## config.mk

```make
export PLATFORM = ihp-sg13g2
export DESIGN_NAME = uart_rx_deserializer
export DESIGN_NICKNAME = d
export VERILOG_FILES = /design/src/rtl/uart_rx_deserializer.sv
export SDC_FILE = /design/constraint.sdc
export NUM_CORES = 1
export LEC_CHECK = 0
export ABC_AREA = 1
export BUFFER_PORTS_ARGS = -buffer_cell sg13g2_buf_2
export CAP_MARGIN = 25
export CORE_MARGIN = 20
export CORE_UTILIZATION = 35
export DETAILED_ROUTE_END_ITERATION = 10
export PLACE_DENSITY = 0.54
export REMOVE_ABC_BUFFERS = 1
export SLEW_MARGIN = 0
export SYNTH_ARGS = -nofsm -noshare
export SYNTH_HDL_FRONTEND = slang
export SYNTH_SLANG_ARGS = --single-unit
```

## constraint.sdc

```tcl
create_clock -name clk -period 1.1 [get_ports clk]
set_clock_uncertainty 0.05 [all_clocks]
set_input_delay 0.275 -clock clk [delete_from_list [all_inputs] [get_ports clk]]
set_output_delay 0.275 -clock clk [all_outputs]
set_load 0.005 [all_outputs]
```

## src/rtl/uart_rx_deserializer.sv

```systemverilog
// ----------------------------------------------------------------------------
// uart_rx_deserializer
//
// Serial front end of the UART receive path. The raw line is brought into the
// clock domain through a two-flop synchronizer. Every character is then
// sampled at the middle of each bit: start, 8 data bits (LSB first), parity
// and stop. The result is packed into the 11-bit frame word used by the
// downstream Receiver stage.
//
// Parameters:
//   CLKS_PER_BIT  system clocks per serial bit (must be >= 4)
//   PARITY_ODD    0 = even parity expected, 1 = odd parity expected
//
// Ports:
//   clk             system clock, rising edge
//   reset           asynchronous, active-low; clears all state while low
//   rxSerial        raw serial line, idle high, LSB-first data
//   informationBus  last frame {start, data[7:0], parity, stop};
//                   11'h7FF after reset (no frame received yet)
//   frameValid      one-cycle pulse in the cycle informationBus updates
//   parityError     parity mismatch on the last frame, held until next frame
//   framingError    stop sample was 0 on the last frame, held until next frame
//   busy            high from start detection until the return to IDLE
// ----------------------------------------------------------------------------
module uart_rx_deserializer #(
    parameter int CLKS_PER_BIT = 9600,
    parameter int PARITY_ODD   = 0
) (
    input  logic        clk,
    input  logic        reset,
    input  logic        rxSerial,
    output logic [10:0] informationBus,
    output logic        frameValid,
    output logic        parityError,
    output logic        framingError,
    output logic        busy
);

    localparam int CW = $clog2(CLKS_PER_BIT) + 1;

    // Terminal counts. The START state only waits half a bit so that every
    // later sample lands in the middle of its bit.
    localparam logic [CW-1:0] HALF_LAST = CW'(CLKS_PER_BIT / 2 - 1);
    localparam logic [CW-1:0] BIT_LAST  = CW'(CLKS_PER_BIT - 1);

    localparam logic PARITY_SENSE = (PARITY_ODD != 0);

    typedef enum logic [2:0] {
        IDLE,
        START,
        DATA,
        PARITY,
        STOP
    } rxState_t;

    rxState_t        state;
    rxState_t        stateNext;

    logic            syncMeta;
    logic            rxs;

    logic [CW-1:0]   counter;
    logic [CW-1:0]   counterNext;
    logic [2:0]      bitIdx;
    logic [2:0]      bitIdxNext;
    logic [7:0]      data;
    logic [7:0]      dataNext;
    logic            parityBit;
    logic            parityBitNext;
    logic            armed;
    logic            armedNext;

    logic [10:0]     busNext;
    logic            frameValidNext;
    logic            parityErrorNext;
    logic            framingErrorNext;
    logic            busyNext;

    logic            parityMismatch;

    // Two-flop synchronizer. Both stages reset high so that leaving reset
    // looks like an idle line rather than a start bit.
    always_ff @(posedge clk or negedge reset) begin
        if (!reset) begin
            syncMeta <= 1'b1;
            rxs      <= 1'b1;
        end else begin
            syncMeta <= rxSerial;
            rxs      <= syncMeta;
        end
    end

    // Combined parity of the assembled character and the received parity bit.
    // With even parity the total must be 0, with odd parity it must be 1, so
    // folding PARITY_SENSE in makes any nonzero result an error.
    always_comb begin
        parityMismatch = (^data) ^ parityBit ^ PARITY_SENSE;
    end

    // State and datapath registers. Everything here, including the output
    // frame word, returns to its idle value the moment reset goes low, which
    // also throws away any partially received character.
    always_ff @(posedge clk or negedge reset) begin
        if (!reset) begin
            state          <= IDLE;
            counter        <= '0;
            bitIdx         <= '0;
            data           <= '0;
            parityBit      <= 1'b0;
            armed          <= 1'b0;
            informationBus <= 11'h7FF;
            frameValid     <= 1'b0;
            parityError    <= 1'b0;
            framingError   <= 1'b0;
            busy           <= 1'b0;
        end else begin
            state          <= stateNext;
            counter        <= counterNext;
            bitIdx         <= bitIdxNext;
            data           <= dataNext;
            parityBit      <= parityBitNext;
            armed          <= armedNext;
            informationBus <= busNext;
            frameValid     <= frameValidNext;
            parityError    <= parityErrorNext;
            framingError   <= framingErrorNext;
            busy           <= busyNext;
        end
    end

    // Next-state and output logic.
    //
    // The armed flag is what keeps a held-low line (a break, or the tail of a
    // frame whose stop sample was 0) from being taken as a fresh start bit:
    // a start is only accepted after IDLE has seen the line high at least once.
    // Because the stop sample of a good frame is high, the first IDLE cycle
    // after it re-arms, so a start bit that follows immediately is accepted.
    always_comb begin
        stateNext        = state;
        counterNext      = counter;
        bitIdxNext       = bitIdx;
        dataNext         = data;
        parityBitNext    = parityBit;
        armedNext        = armed;
        busNext          = informationBus;
        frameValidNext   = 1'b0;
        parityErrorNext  = parityError;
        framingErrorNext = framingError;
        busyNext         = busy;

        case (state)
            IDLE: begin
                busyNext = 1'b0;
                if (rxs) begin
                    armedNext = 1'b1;
                end else if (armed) begin
                    stateNext   = START;
                    counterNext = '0;
                    armedNext   = 1'b0;
                    busyNext    = 1'b1;
                end
            end

            START: begin
                // A line that is high again at mid-start-bit was a glitch.
                if (counter == HALF_LAST) begin
                    counterNext = '0;
                    if (!rxs) begin
                        stateNext  = DATA;
                        bitIdxNext = '0;
                    end else begin
                        stateNext = IDLE;
                        busyNext  = 1'b0;
                    end
                end else begin
                    counterNext = counter + 1'b1;
                end
            end

            DATA: begin
                if (counter == BIT_LAST) begin
                    counterNext      = '0;
                    dataNext[bitIdx] = rxs;
                    bitIdxNext       = bitIdx + 1'b1;
                    if (bitIdx == 3'd7) begin
                        stateNext = PARITY;
                    end
                end else begin
                    counterNext = counter + 1'b1;
                end
            end

            PARITY: begin
                if (counter == BIT_LAST) begin
                    counterNext   = '0;
                    parityBitNext = rxs;
                    stateNext     = STOP;
                end else begin
                    counterNext = counter + 1'b1;
                end
            end

            STOP: begin
                // Frames with errors are still delivered; only the flags
                // tell the downstream stage something went wrong.
                if (counter == BIT_LAST) begin
                    counterNext      = '0;
                    busNext          = {1'b0, data, parityBit, rxs};
                    parityErrorNext  = parityMismatch;
                    framingErrorNext = ~rxs;
                    frameValidNext   = 1'b1;
                    stateNext        = IDLE;
                    busyNext         = 1'b0;
                end else begin
                    counterNext = counter + 1'b1;
                end
            end

            default: begin
                stateNext   = IDLE;
                counterNext = '0;
                busyNext    = 1'b0;
            end
        endcase
    end

endmodule

```

==> qor.csv, run 1 <==
metric,value,unit
wl_metal2,4565,µm
area_growth,25.95,%
p_per_area,738.1,nW/µm²
crit_type,reg2reg,
routabilityCongestion,0.4638,
synth.avg_cell_area,14.50,µm²
clock.fmax,857.6,MHz
tap_cells,0,
fin_crit_sh,1.060,
fin_ws,-0.06598,ns
layout_common_cells,"nand2_1, buf_1, dfrbpq_1, inv_1, buf_2",
cp_data_arrival_time,1.24,ns
cp-start-kind,flop,
r2r_slack,-0.07,ns
hold_path_end,syncMeta,
fill_cells,791,
cp_max_fo,5,
wl_per_cell,19.18,µm
metal4_length,174,µm
cts_root_buffer,buf_4,
grt_pass1_wl,13510,µm
reg2reg_to,counter[12],
die_w,153.7,µm
crit_family,simple AND/OR/NAND/NOR gates,
r2r_cells,11,
synth_warnings,1,
multi_input_area,2027,µm²
place_inst,398,
tightest_slew,0.2333,ns
worst_path_most_repeated_cell,nand2_2,
crit_required,1.18,ns
cts_tree,done,
worstPathBufferInverterCount,2,
crit_chain,"nand2_2, nor2_2, nand2_2, buf_1, nor2b_1, nand2_1, nand2_2, buf_1, nand3_1, nand2b_1, nor2_1",
layout-drive-gt1-share,0.2660,
wl,8073,µm
final_cells,421,
power.leakage,437.9,nW
drc,0,
vias_per_cell,5.318,
slowest_stage,dfrbpq_2,
drtIter0Drc,73,
groute.usage.overall,0.04948,
max-vdd-ir-drop,0.02839,V
start_util,0.3643,
die-area,23620,µm²
numCtsBuffers,9,
antenna_cells,0,
hold-worst-slack,0.09017,ns
fin_crit,1.166,ns
hold-path-cell-count,2,
postSynthCellCount,312,
wl_metal3,3333,µm
fin_tns_setup,-0.4909,ns
violations,setup timing,
syn_area,4523,µm²
cts_hold_buf,0,
clock_latency,0.23,ns
layout_commonest_cell,nand2_1,
clock_sinks,48,
cap_viol_max_count,0,
h-tree-depth,3,
min_from,rxSerial,
vias,2239,
clockBufferDepth,2,
ys_ff_latch,48,
drv_slew,0,
ant_nets,0,
io_pins,18,
dp_hpwl,6078,µm
end_kind,flop,
clk_pin_slew_worst_paths,0.05,ns
cp.depth,11,
grt_pass1_vias,2326,
grt_overflow,0,
outcome,finished with violations,
rsz0062_at_grt,true,
timing.slew.headroom,0.9070,
seq_area,2370,µm²
hp-class,in2reg,
setup_viol,24,
hold_viol_final,0,
grt_max_degree,9,
rows,29,
max_stage_delay,0.20,ns
die_y,153.7,µm
nets,426,
drt-pass1-iter-count,7,
drv_fanout,0,
antenna_found_initial,0,
synth_flop_cell,dfrbpq_1,
synth_cell_types,23,
io_buffers,17,
utilization,0.4588,
yosysSeqAreaShare,0.5199,
r2r_start,counter[3],
core,12420,µm²
-- cells in the mapped netlist (all sizes together), types with 4 or more instances --
cell / count / area, µm²
a21oi: 6 / 54.43
dfrbpq: 48 / 2351
inv: 41 / 228.6
nand2: 79 / 598.8
nand2b: 6 / 59.88
nand3: 27 / 244.9
nand4: 10 / 108.9
nor2: 45 / 348.4
nor2b: 8 / 72.58
nor3: 16 / 159.7
o21ai: 14 / 127.0
xnor2: 4 / 58.06
-- cell families after synthesis --
kind of cell           count (synthesis)  synth area share
XOR/XNOR                               6           0.01925
AO/OA/AOI/OAI                         20           0.04011
buffers and inverters                 44           0.06097
flip-flops                            48            0.5199
AND/OR/NAND/NOR                      194            0.3598
-- area by class of cell --
class | instances | area share
clock buffers | 9 | 0.02293
inverters | 41 | 0.04268
multi-input cells | 220 | 0.3557
flip-flops and latches | 48 | 0.4159
repair buffers | 103 | 0.1627
-- stage by stage --
stage	setup slack (ns)	power (W)	instance area, µm²
5_1_grt	-0.1502	0.004414	5697
3_3_place_gp	-0.1458	0.003451	5247
4_1_cts	-0.04700	0.004174	5519
3_5_place_dp	-0.1669	0.003456	5247
6_report	-0.06598	0.004205	5697
2_1_floorplan	-0.007384	0.003061	4476
-- worst reg2reg max path, delay by kind of cell, from the launching register on --
kind	cells	stage delay, ns
AND/OR/NAND/NOR	9	0.66
buffers and inverters	2	0.16
flip-flops	1	0.20
-- registers in the layout, indices dropped and copies added (netlist names), 3 cells and up --
| name | cells |
|---|---|
| state | 3 |
| counter | 15 |
| data | 8 |
| informationBus | 11 |
| bitIdx | 3 |
-- how the worst max path moves through the flow --
stage	startpoint	end	slack, ns
after floorplan	counter[9]	data[0]	-0.007
after global placement	counter[2]	counter[13]	-0.15
after detailed placement	counter[2]	counter[13]	-0.17
after CTS	counter[2]	counter[11]	-0.05
after global routing	counter[2]	bitIdx[2]	-0.15
final	counter[3]	counter[12]	-0.07
-- timing repair --
item,CTS,global route
setup endpoints to repair,38,44
gates cloned,0,0
pin swaps,12,24
resized for setup,19,34
setup buffers,9,8
-- where the power goes --
group,switching [W],total (W),internal [W]
Combinational,0.000543,0.000931,0.000387
Sequential,0.0000605,0.00260,0.00254
Clock,0.000377,0.000679,0.000301
Total,0.000981,0.00421,0.00322
-- metal layers --
metal	vias to the layer above	share of wire	global-route usage
Metal5	-	0	0
Metal4	0	0.022	0
Metal3	32	0.41	0.07666
Metal2	954	0.57	0.1274
Metal1	1253	-	-
No activity file was read; power rests on OpenSTA's default activity.
==> inputs of run 2 (changes only) <==
--- a/config.mk
+++ b/config.mk
@@ -11,7 +11,6 @@
 export CORE_MARGIN = 20
 export CORE_UTILIZATION = 35
 export DETAILED_ROUTE_END_ITERATION = 10
-export PLACE_DENSITY = 0.54
 export REMOVE_ABC_BUFFERS = 1
 export SLEW_MARGIN = 0
 export SYNTH_ARGS = -nofsm -noshare
==> run 2 against run 1 <==
Net effect: the flow still finishes with violations (setup timing); final cell count fell by 2.6%; combinational power is 6.6% lower; critical path depth is 2 lower; largest power group unchanged; count of clock-buffer cells in the layout stayed put; via count decreased by 1.9%; utilization shrank 0.38 points; non-clock buffer count fell by 11; routed wire length fell by 5.2%; largest cell class unchanged; design area shrank 0.83%.
==> qor.csv, run 2 (synthesized netlist as in run 1, its figures left out) <==
metric,value,unit
grt_overflow,0,
cp_max_fo,4,
clock.fmax,851.5,MHz
die-area,23620,µm²
outcome,finished with violations,
grt_max_degree,9,
cap_viol_max_count,0,
routabilityCongestion,0.4692,
nets,415,
p_per_area,729.4,nW/µm²
fin_ws,-0.07437,ns
drtIter0Drc,88,
groute.usage.overall,0.04522,
biggestRegsByFlops,"counter (15), informationBus (11), data (8)",
drc,0,
worstPathBufferInverterCount,1,
ant_nets,0,
start_util,0.3643,
core,12420,µm²
drt-pass1-iter-count,4,
cts_root_buffer,buf_4,
hold_viol_final,0,
rsz0062_at_grt,true,
cp_data_arrival_time,1.23,ns
vias,2197,
place_ws,-0.07987,ns
tap_cells,0,
wl,7651,µm
grt_pass1_vias,2160,
fin_crit,1.174,ns
antenna_found_initial,0,
crit_family,simple AND/OR/NAND/NOR gates,
slowest_stage,dfrbpq_2,
end_kind,flop,
tightest_slew,0.2181,ns
clk_pin_slew_worst_paths,0.05,ns
cp-start-kind,flop,
io_pins,18,
power.leakage,442.5,nW
drv_slew,0,
cts_tree,done,
drv_fanout,0,
largest_reg_flops,15,
crit_chain,"nand2_2, nor2_2, nand3_1, buf_4, nor3_2, nand2_2, nor2_2, nor2_1, nor2_1",
wl_per_cell,18.66,µm
dp_hpwl,5800,µm
violations,setup timing,
layout_commonest_cell,nand2_1,
grt_pass1_wl,12340,µm
die_w,153.7,µm
timing.slew.headroom,0.9130,
max_stage_delay,0.19,ns
rows,29,
hp-class,in2reg,
layout_common_cells,"nand2_1, buf_1, dfrbpq_1, inv_1, nor2_1",
layout-drive-gt1-share,0.2829,
vias_per_cell,5.359,
clock_sinks,48,
io_buffers,17,
h-tree-depth,3,
crit_type,reg2reg,
fin_tns_setup,-0.7369,ns
area_growth,24.91,%
clock_latency,0.23,ns
largest_register,counter,
setup_viol,27,
clockBufferDepth,2,
die_y,153.7,µm
antenna_cells,0,
fin_crit_sh,1.068,
numCtsBuffers,9,
max-vdd-ir-drop,0.004760,V
crit_required,1.16,ns
==> run 2: worst reg2reg max path, stage delays in order (launching register included) <==
cell      delay (ns)
dfrbpq_2        0.19
nand2_2         0.06
nor2_2          0.10
nand3_1         0.12
buf_4           0.12
nor3_2          0.13
nand2_2         0.11
nor2_2          0.08
nor2_1          0.04
nor2_1          0.05
==> run 2: power by group <==
| part | switching, W | total [W] | internal [W] |
|---|---|---|---|
| logic | 0.000526 | 0.000870 | 0.000345 |
| clock network | 0.000349 | 0.000650 | 0.000300 |
| registers | 0.0000634 | 0.00260 | 0.00254 |
| total | 0.000938 | 0.00412 | 0.00318 |
==> run 2: final cells by class <==
type                       instances  area (µm²)
sequential                        48        2371
inverter                          41       246.8
multi-input combinational        220        2056
timing repair buffer              92       845.5
fill                             792        6768
clock buffer                       9       130.6
==> run 2: worst paths after layout <==
path / from / end / slack, ns / depth (start not counted)
max: counter[2] / counter[12] / -0.07 / 9
min: rxSerial / syncMeta / 0.09 / 2
max reg2reg: counter[2] / counter[12] / -0.07 / 9
min reg2reg: syncMeta / rxs / 0.15 / 0
max in group asynchronous: reset / busy / 0.48 / 2
min in group asynchronous: reset / counter[14] / 0.23 / 1
==> run 2: per-stage QoR <==
step | util | total power [W] | cell area [µm²] | cells | hold WS [ns]
final | 0.4550 | 0.004121 | 5650 | 410 | 0.09282
after global routing | 0.4550 | 0.004301 | 5650 | 410 | 0.06727
after CTS | 0.4417 | 0.004071 | 5485 | 406 | 0.07880
after detailed placement | 0.4125 | 0.003380 | 5122 | 384 | 0.1353
after global placement | 0.4125 | 0.003362 | 5122 | 384 | 0.1351
after floorplan | - | 0.003061 | 4476 | 309 | 0.1336
==> run 2: what timing repair did <==
action,CTS,global route
setup buffers,15,5
gates cloned,0,0
endpoints found under the setup margin,34,44
resized for setup,32,32
hold buffers,0,0
pin swaps,13,17
==> run 2: layer usage <==
metal   up-vias  GRT usage  wire (µm)
Metal1     1235          -          -
Metal2      933     0.1192       4415
Metal3       29    0.06721       3099
Metal4        0  0.0009709        136
Metal5        -          0          0
==> inputs of run 3 (changes only) <==
--- a/config.mk
+++ b/config.mk
@@ -8,9 +8,9 @@
 export ABC_AREA = 1
 export BUFFER_PORTS_ARGS = -buffer_cell sg13g2_buf_2
 export CAP_MARGIN = 25
-export CORE_MARGIN = 20
 export CORE_UTILIZATION = 35
 export DETAILED_ROUTE_END_ITERATION = 10
+export PLACE_DENSITY = 0.58
 export REMOVE_ABC_BUFFERS = 1
 export SLEW_MARGIN = 0
 export SYNTH_ARGS = -nofsm -noshare
==> run 3 against run 2 <==
Net effect: the run still ends with setup timing unresolved; combinational power rose by 7.6%; maximum frequency shrank 3.2%; worst hold slack better by 0.0088 ns; sequential power hardly changed; sequential share of layout area fell by 0.21 points; total power grew 1.7%; register-to-register slack got worse by 0.04 ns; count of clock-buffer cells in the layout unchanged; via count up 0.73%; critical path depth grew 1; clock power increased by 2%; first-iteration DRC count up 27%.
==> qor.csv, run 3 (synthesized netlist as in run 1, its figures left out) <==
metric,value,unit
cts_tree,done,
clock_latency,0.23,ns
power.leakage,445.7,nW
largest_register,counter,
setup_viol,35,
crit_family,simple AND/OR/NAND/NOR gates,
start_util,0.3643,
dp_hpwl,5849,µm
swShare,0.2305,
drv_fanout,0,
violations,setup timing,
vias_per_cell,5.282,
wl_per_cell,18.21,µm
groute.usage.overall,0.04910,
layout_common_cells,"buf_1, nand2_1, dfrbpq_1, inv_1",
wl,7630,µm
cp_max_fo,8,
power_frac_seq,0.618,
tap_cells,0,
cts_root_buffer,buf_4,
final_cells,419,
ant_nets,0,
p_per_area,740.7,nW/µm²
nets,424,
drt-pass1-iter-count,4,
p_clk_frac,0.158,
p_sw,0.0009658,W
fin_crit_sh,1.103,
tightest_slew,0.2002,ns
outcome,finished with violations,
io_buffers,17,
clockBufferDepth,2,
fin_ws,-0.1129,ns
hp-class,in2reg,
cp-start-kind,flop,
grt_pass1_vias,2265,
crit_required,1.16,ns
max_stage_delay,0.19,ns
fin_crit,1.213,ns
p_int,0.003224,W
timing.slew.headroom,0.9201,
place_inst,393,
crit_chain,"nand2_2, nor2_2, buf_2, nand2_2, nor2_2, nand2b_2, nor2_2, buf_8, nand4_1, nand2_1",
drc,0,
numCtsBuffers,9,
grt_max_degree,9,
die-area,22110,µm²
hold_viol_final,0,
fin_tns_setup,-1.683,ns
slowest_stage,dfrbpq_2,
antenna_cells,0,
biggestRegsByFlops,"counter (15), informationBus (11), data (8)",
crit_type,reg2reg,
worst_path_most_repeated_cell,nor2_2,
clock.fmax,824.5,MHz
area_growth,25.07,%
power_frac_comb,0.223,
cp_data_arrival_time,1.27,ns
drv_slew,0,
h-tree-depth,3,
rows,29,
core,12420,µm²
r2r_slack,-0.11,ns
clock_sinks,48,
drtIter0Drc,112,
io_pins,18,
layout_commonest_cell,buf_1,
die_y,148.7,µm
vias,2213,
end_kind,flop,
routabilityCongestion,0.4450,
layout-drive-gt1-share,0.2315,
grt_overflow,0,
grt_pass1_wl,12660,µm
max-vdd-ir-drop,0.01158,V
largest_reg_flops,15,
antenna_found_initial,0,
utilization,0.4556,
clk_pin_slew_worst_paths,0.04,ns
worstPathBufferInverterCount,2,
die_w,148.7,µm
cap_viol_max_count,0,
rsz0062_at_grt,true,
==> run 3: cell count changes in the layout (fill, tap and decap cells not counted), moves of 3 or more <==
cell	change
buf_1	+10
buf_2	-4
buf_4	+3
dfrbpq_1	+5
dfrbpq_2	-5
inv_1	+3
nand2_1	+6
nand2_2	-6
nor2_1	-4
nor2_2	+4
nor3_1	+4
nor3_2	-4
==> run 3: final timing paths <==
check | start | endpoint | cells after the start
max | counter[3] | data[3] | 10
min | rxSerial | syncMeta | 2
max reg2reg | counter[3] | data[3] | 10
min reg2reg | syncMeta | rxs | 0
max in group asynchronous | reset | informationBus[2] | 2
min in group asynchronous | reset | data[7] | 1
==> run 3: per-layer routing <==
layer | vias to the layer above | global-route usage | routed length (µm) | share of wire
Metal1 | 1255 | - | - | -
Metal2 | 934 | 0.1213 | 4157 | 0.54
Metal3 | 24 | 0.07961 | 3352 | 0.44
Metal4 | 0 | 0 | 120 | 0.016
Metal5 | - | 0 | 0 | 0
==> run 3: stage by stage <==
stage | power (W) | setup WS [ns] | hold WS, ns | instance area, µm²
floorplan | 0.003061 | -0.007384 | 0.1336 | 4476
global placement | 0.003430 | -0.08002 | 0.1348 | 5202
detailed placement | 0.003444 | -0.1053 | 0.1342 | 5202
CTS | 0.004145 | -0.08052 | 0.08691 | 5470
global route | 0.004413 | -0.2144 | 0.07408 | 5657
finish | 0.004190 | -0.1129 | 0.1016 | 5657
==> run 3: power groups by stage <==
stage | Combinational [W] | Clock [W] | Sequential (W)
6_report | 0.000936 | 0.000663 | 0.00259
3_5_place_dp | 0.000835 | 0 | 0.00261
4_1_cts | 0.000877 | 0.000691 | 0.00258
3_3_place_gp | 0.000826 | 0 | 0.00260
5_1_grt | 0.00106 | 0.000755 | 0.00260
2_1_floorplan | 0.000451 | 0 | 0.00261
==> run 3: repair_timing <==
| action | in CTS | in global routing |
|---|---|---|
| resized for setup | 18 | 29 |
| setup buffers | 9 | 11 |
| setup endpoints to repair | 33 | 43 |
| hold buffers | 0 | 0 |
| pin swaps | 4 | 18 |
==> run 3: worst reg2reg max path, stage delays in order (launching register included) <==
cell and delay [ns]:
dfrbpq_2 0.19, nand2_2 0.06, nor2_2 0.07, buf_2 0.09, nand2_2 0.06, nor2_2 0.07, nand2b_2 0.09, nor2_2 0.12
buf_8 0.11, nand4_1 0.11, nand2_1 0.06
==> run 3: cell type report <==
cell class / instances / area (µm²)
inverter: 41 / 237.7
timing repair buffer: 101 / 925.3
sequential: 48 / 2362
multi-input combinational: 220 / 2001
clock buffer: 9 / 130.6
fill: 769 / 6760
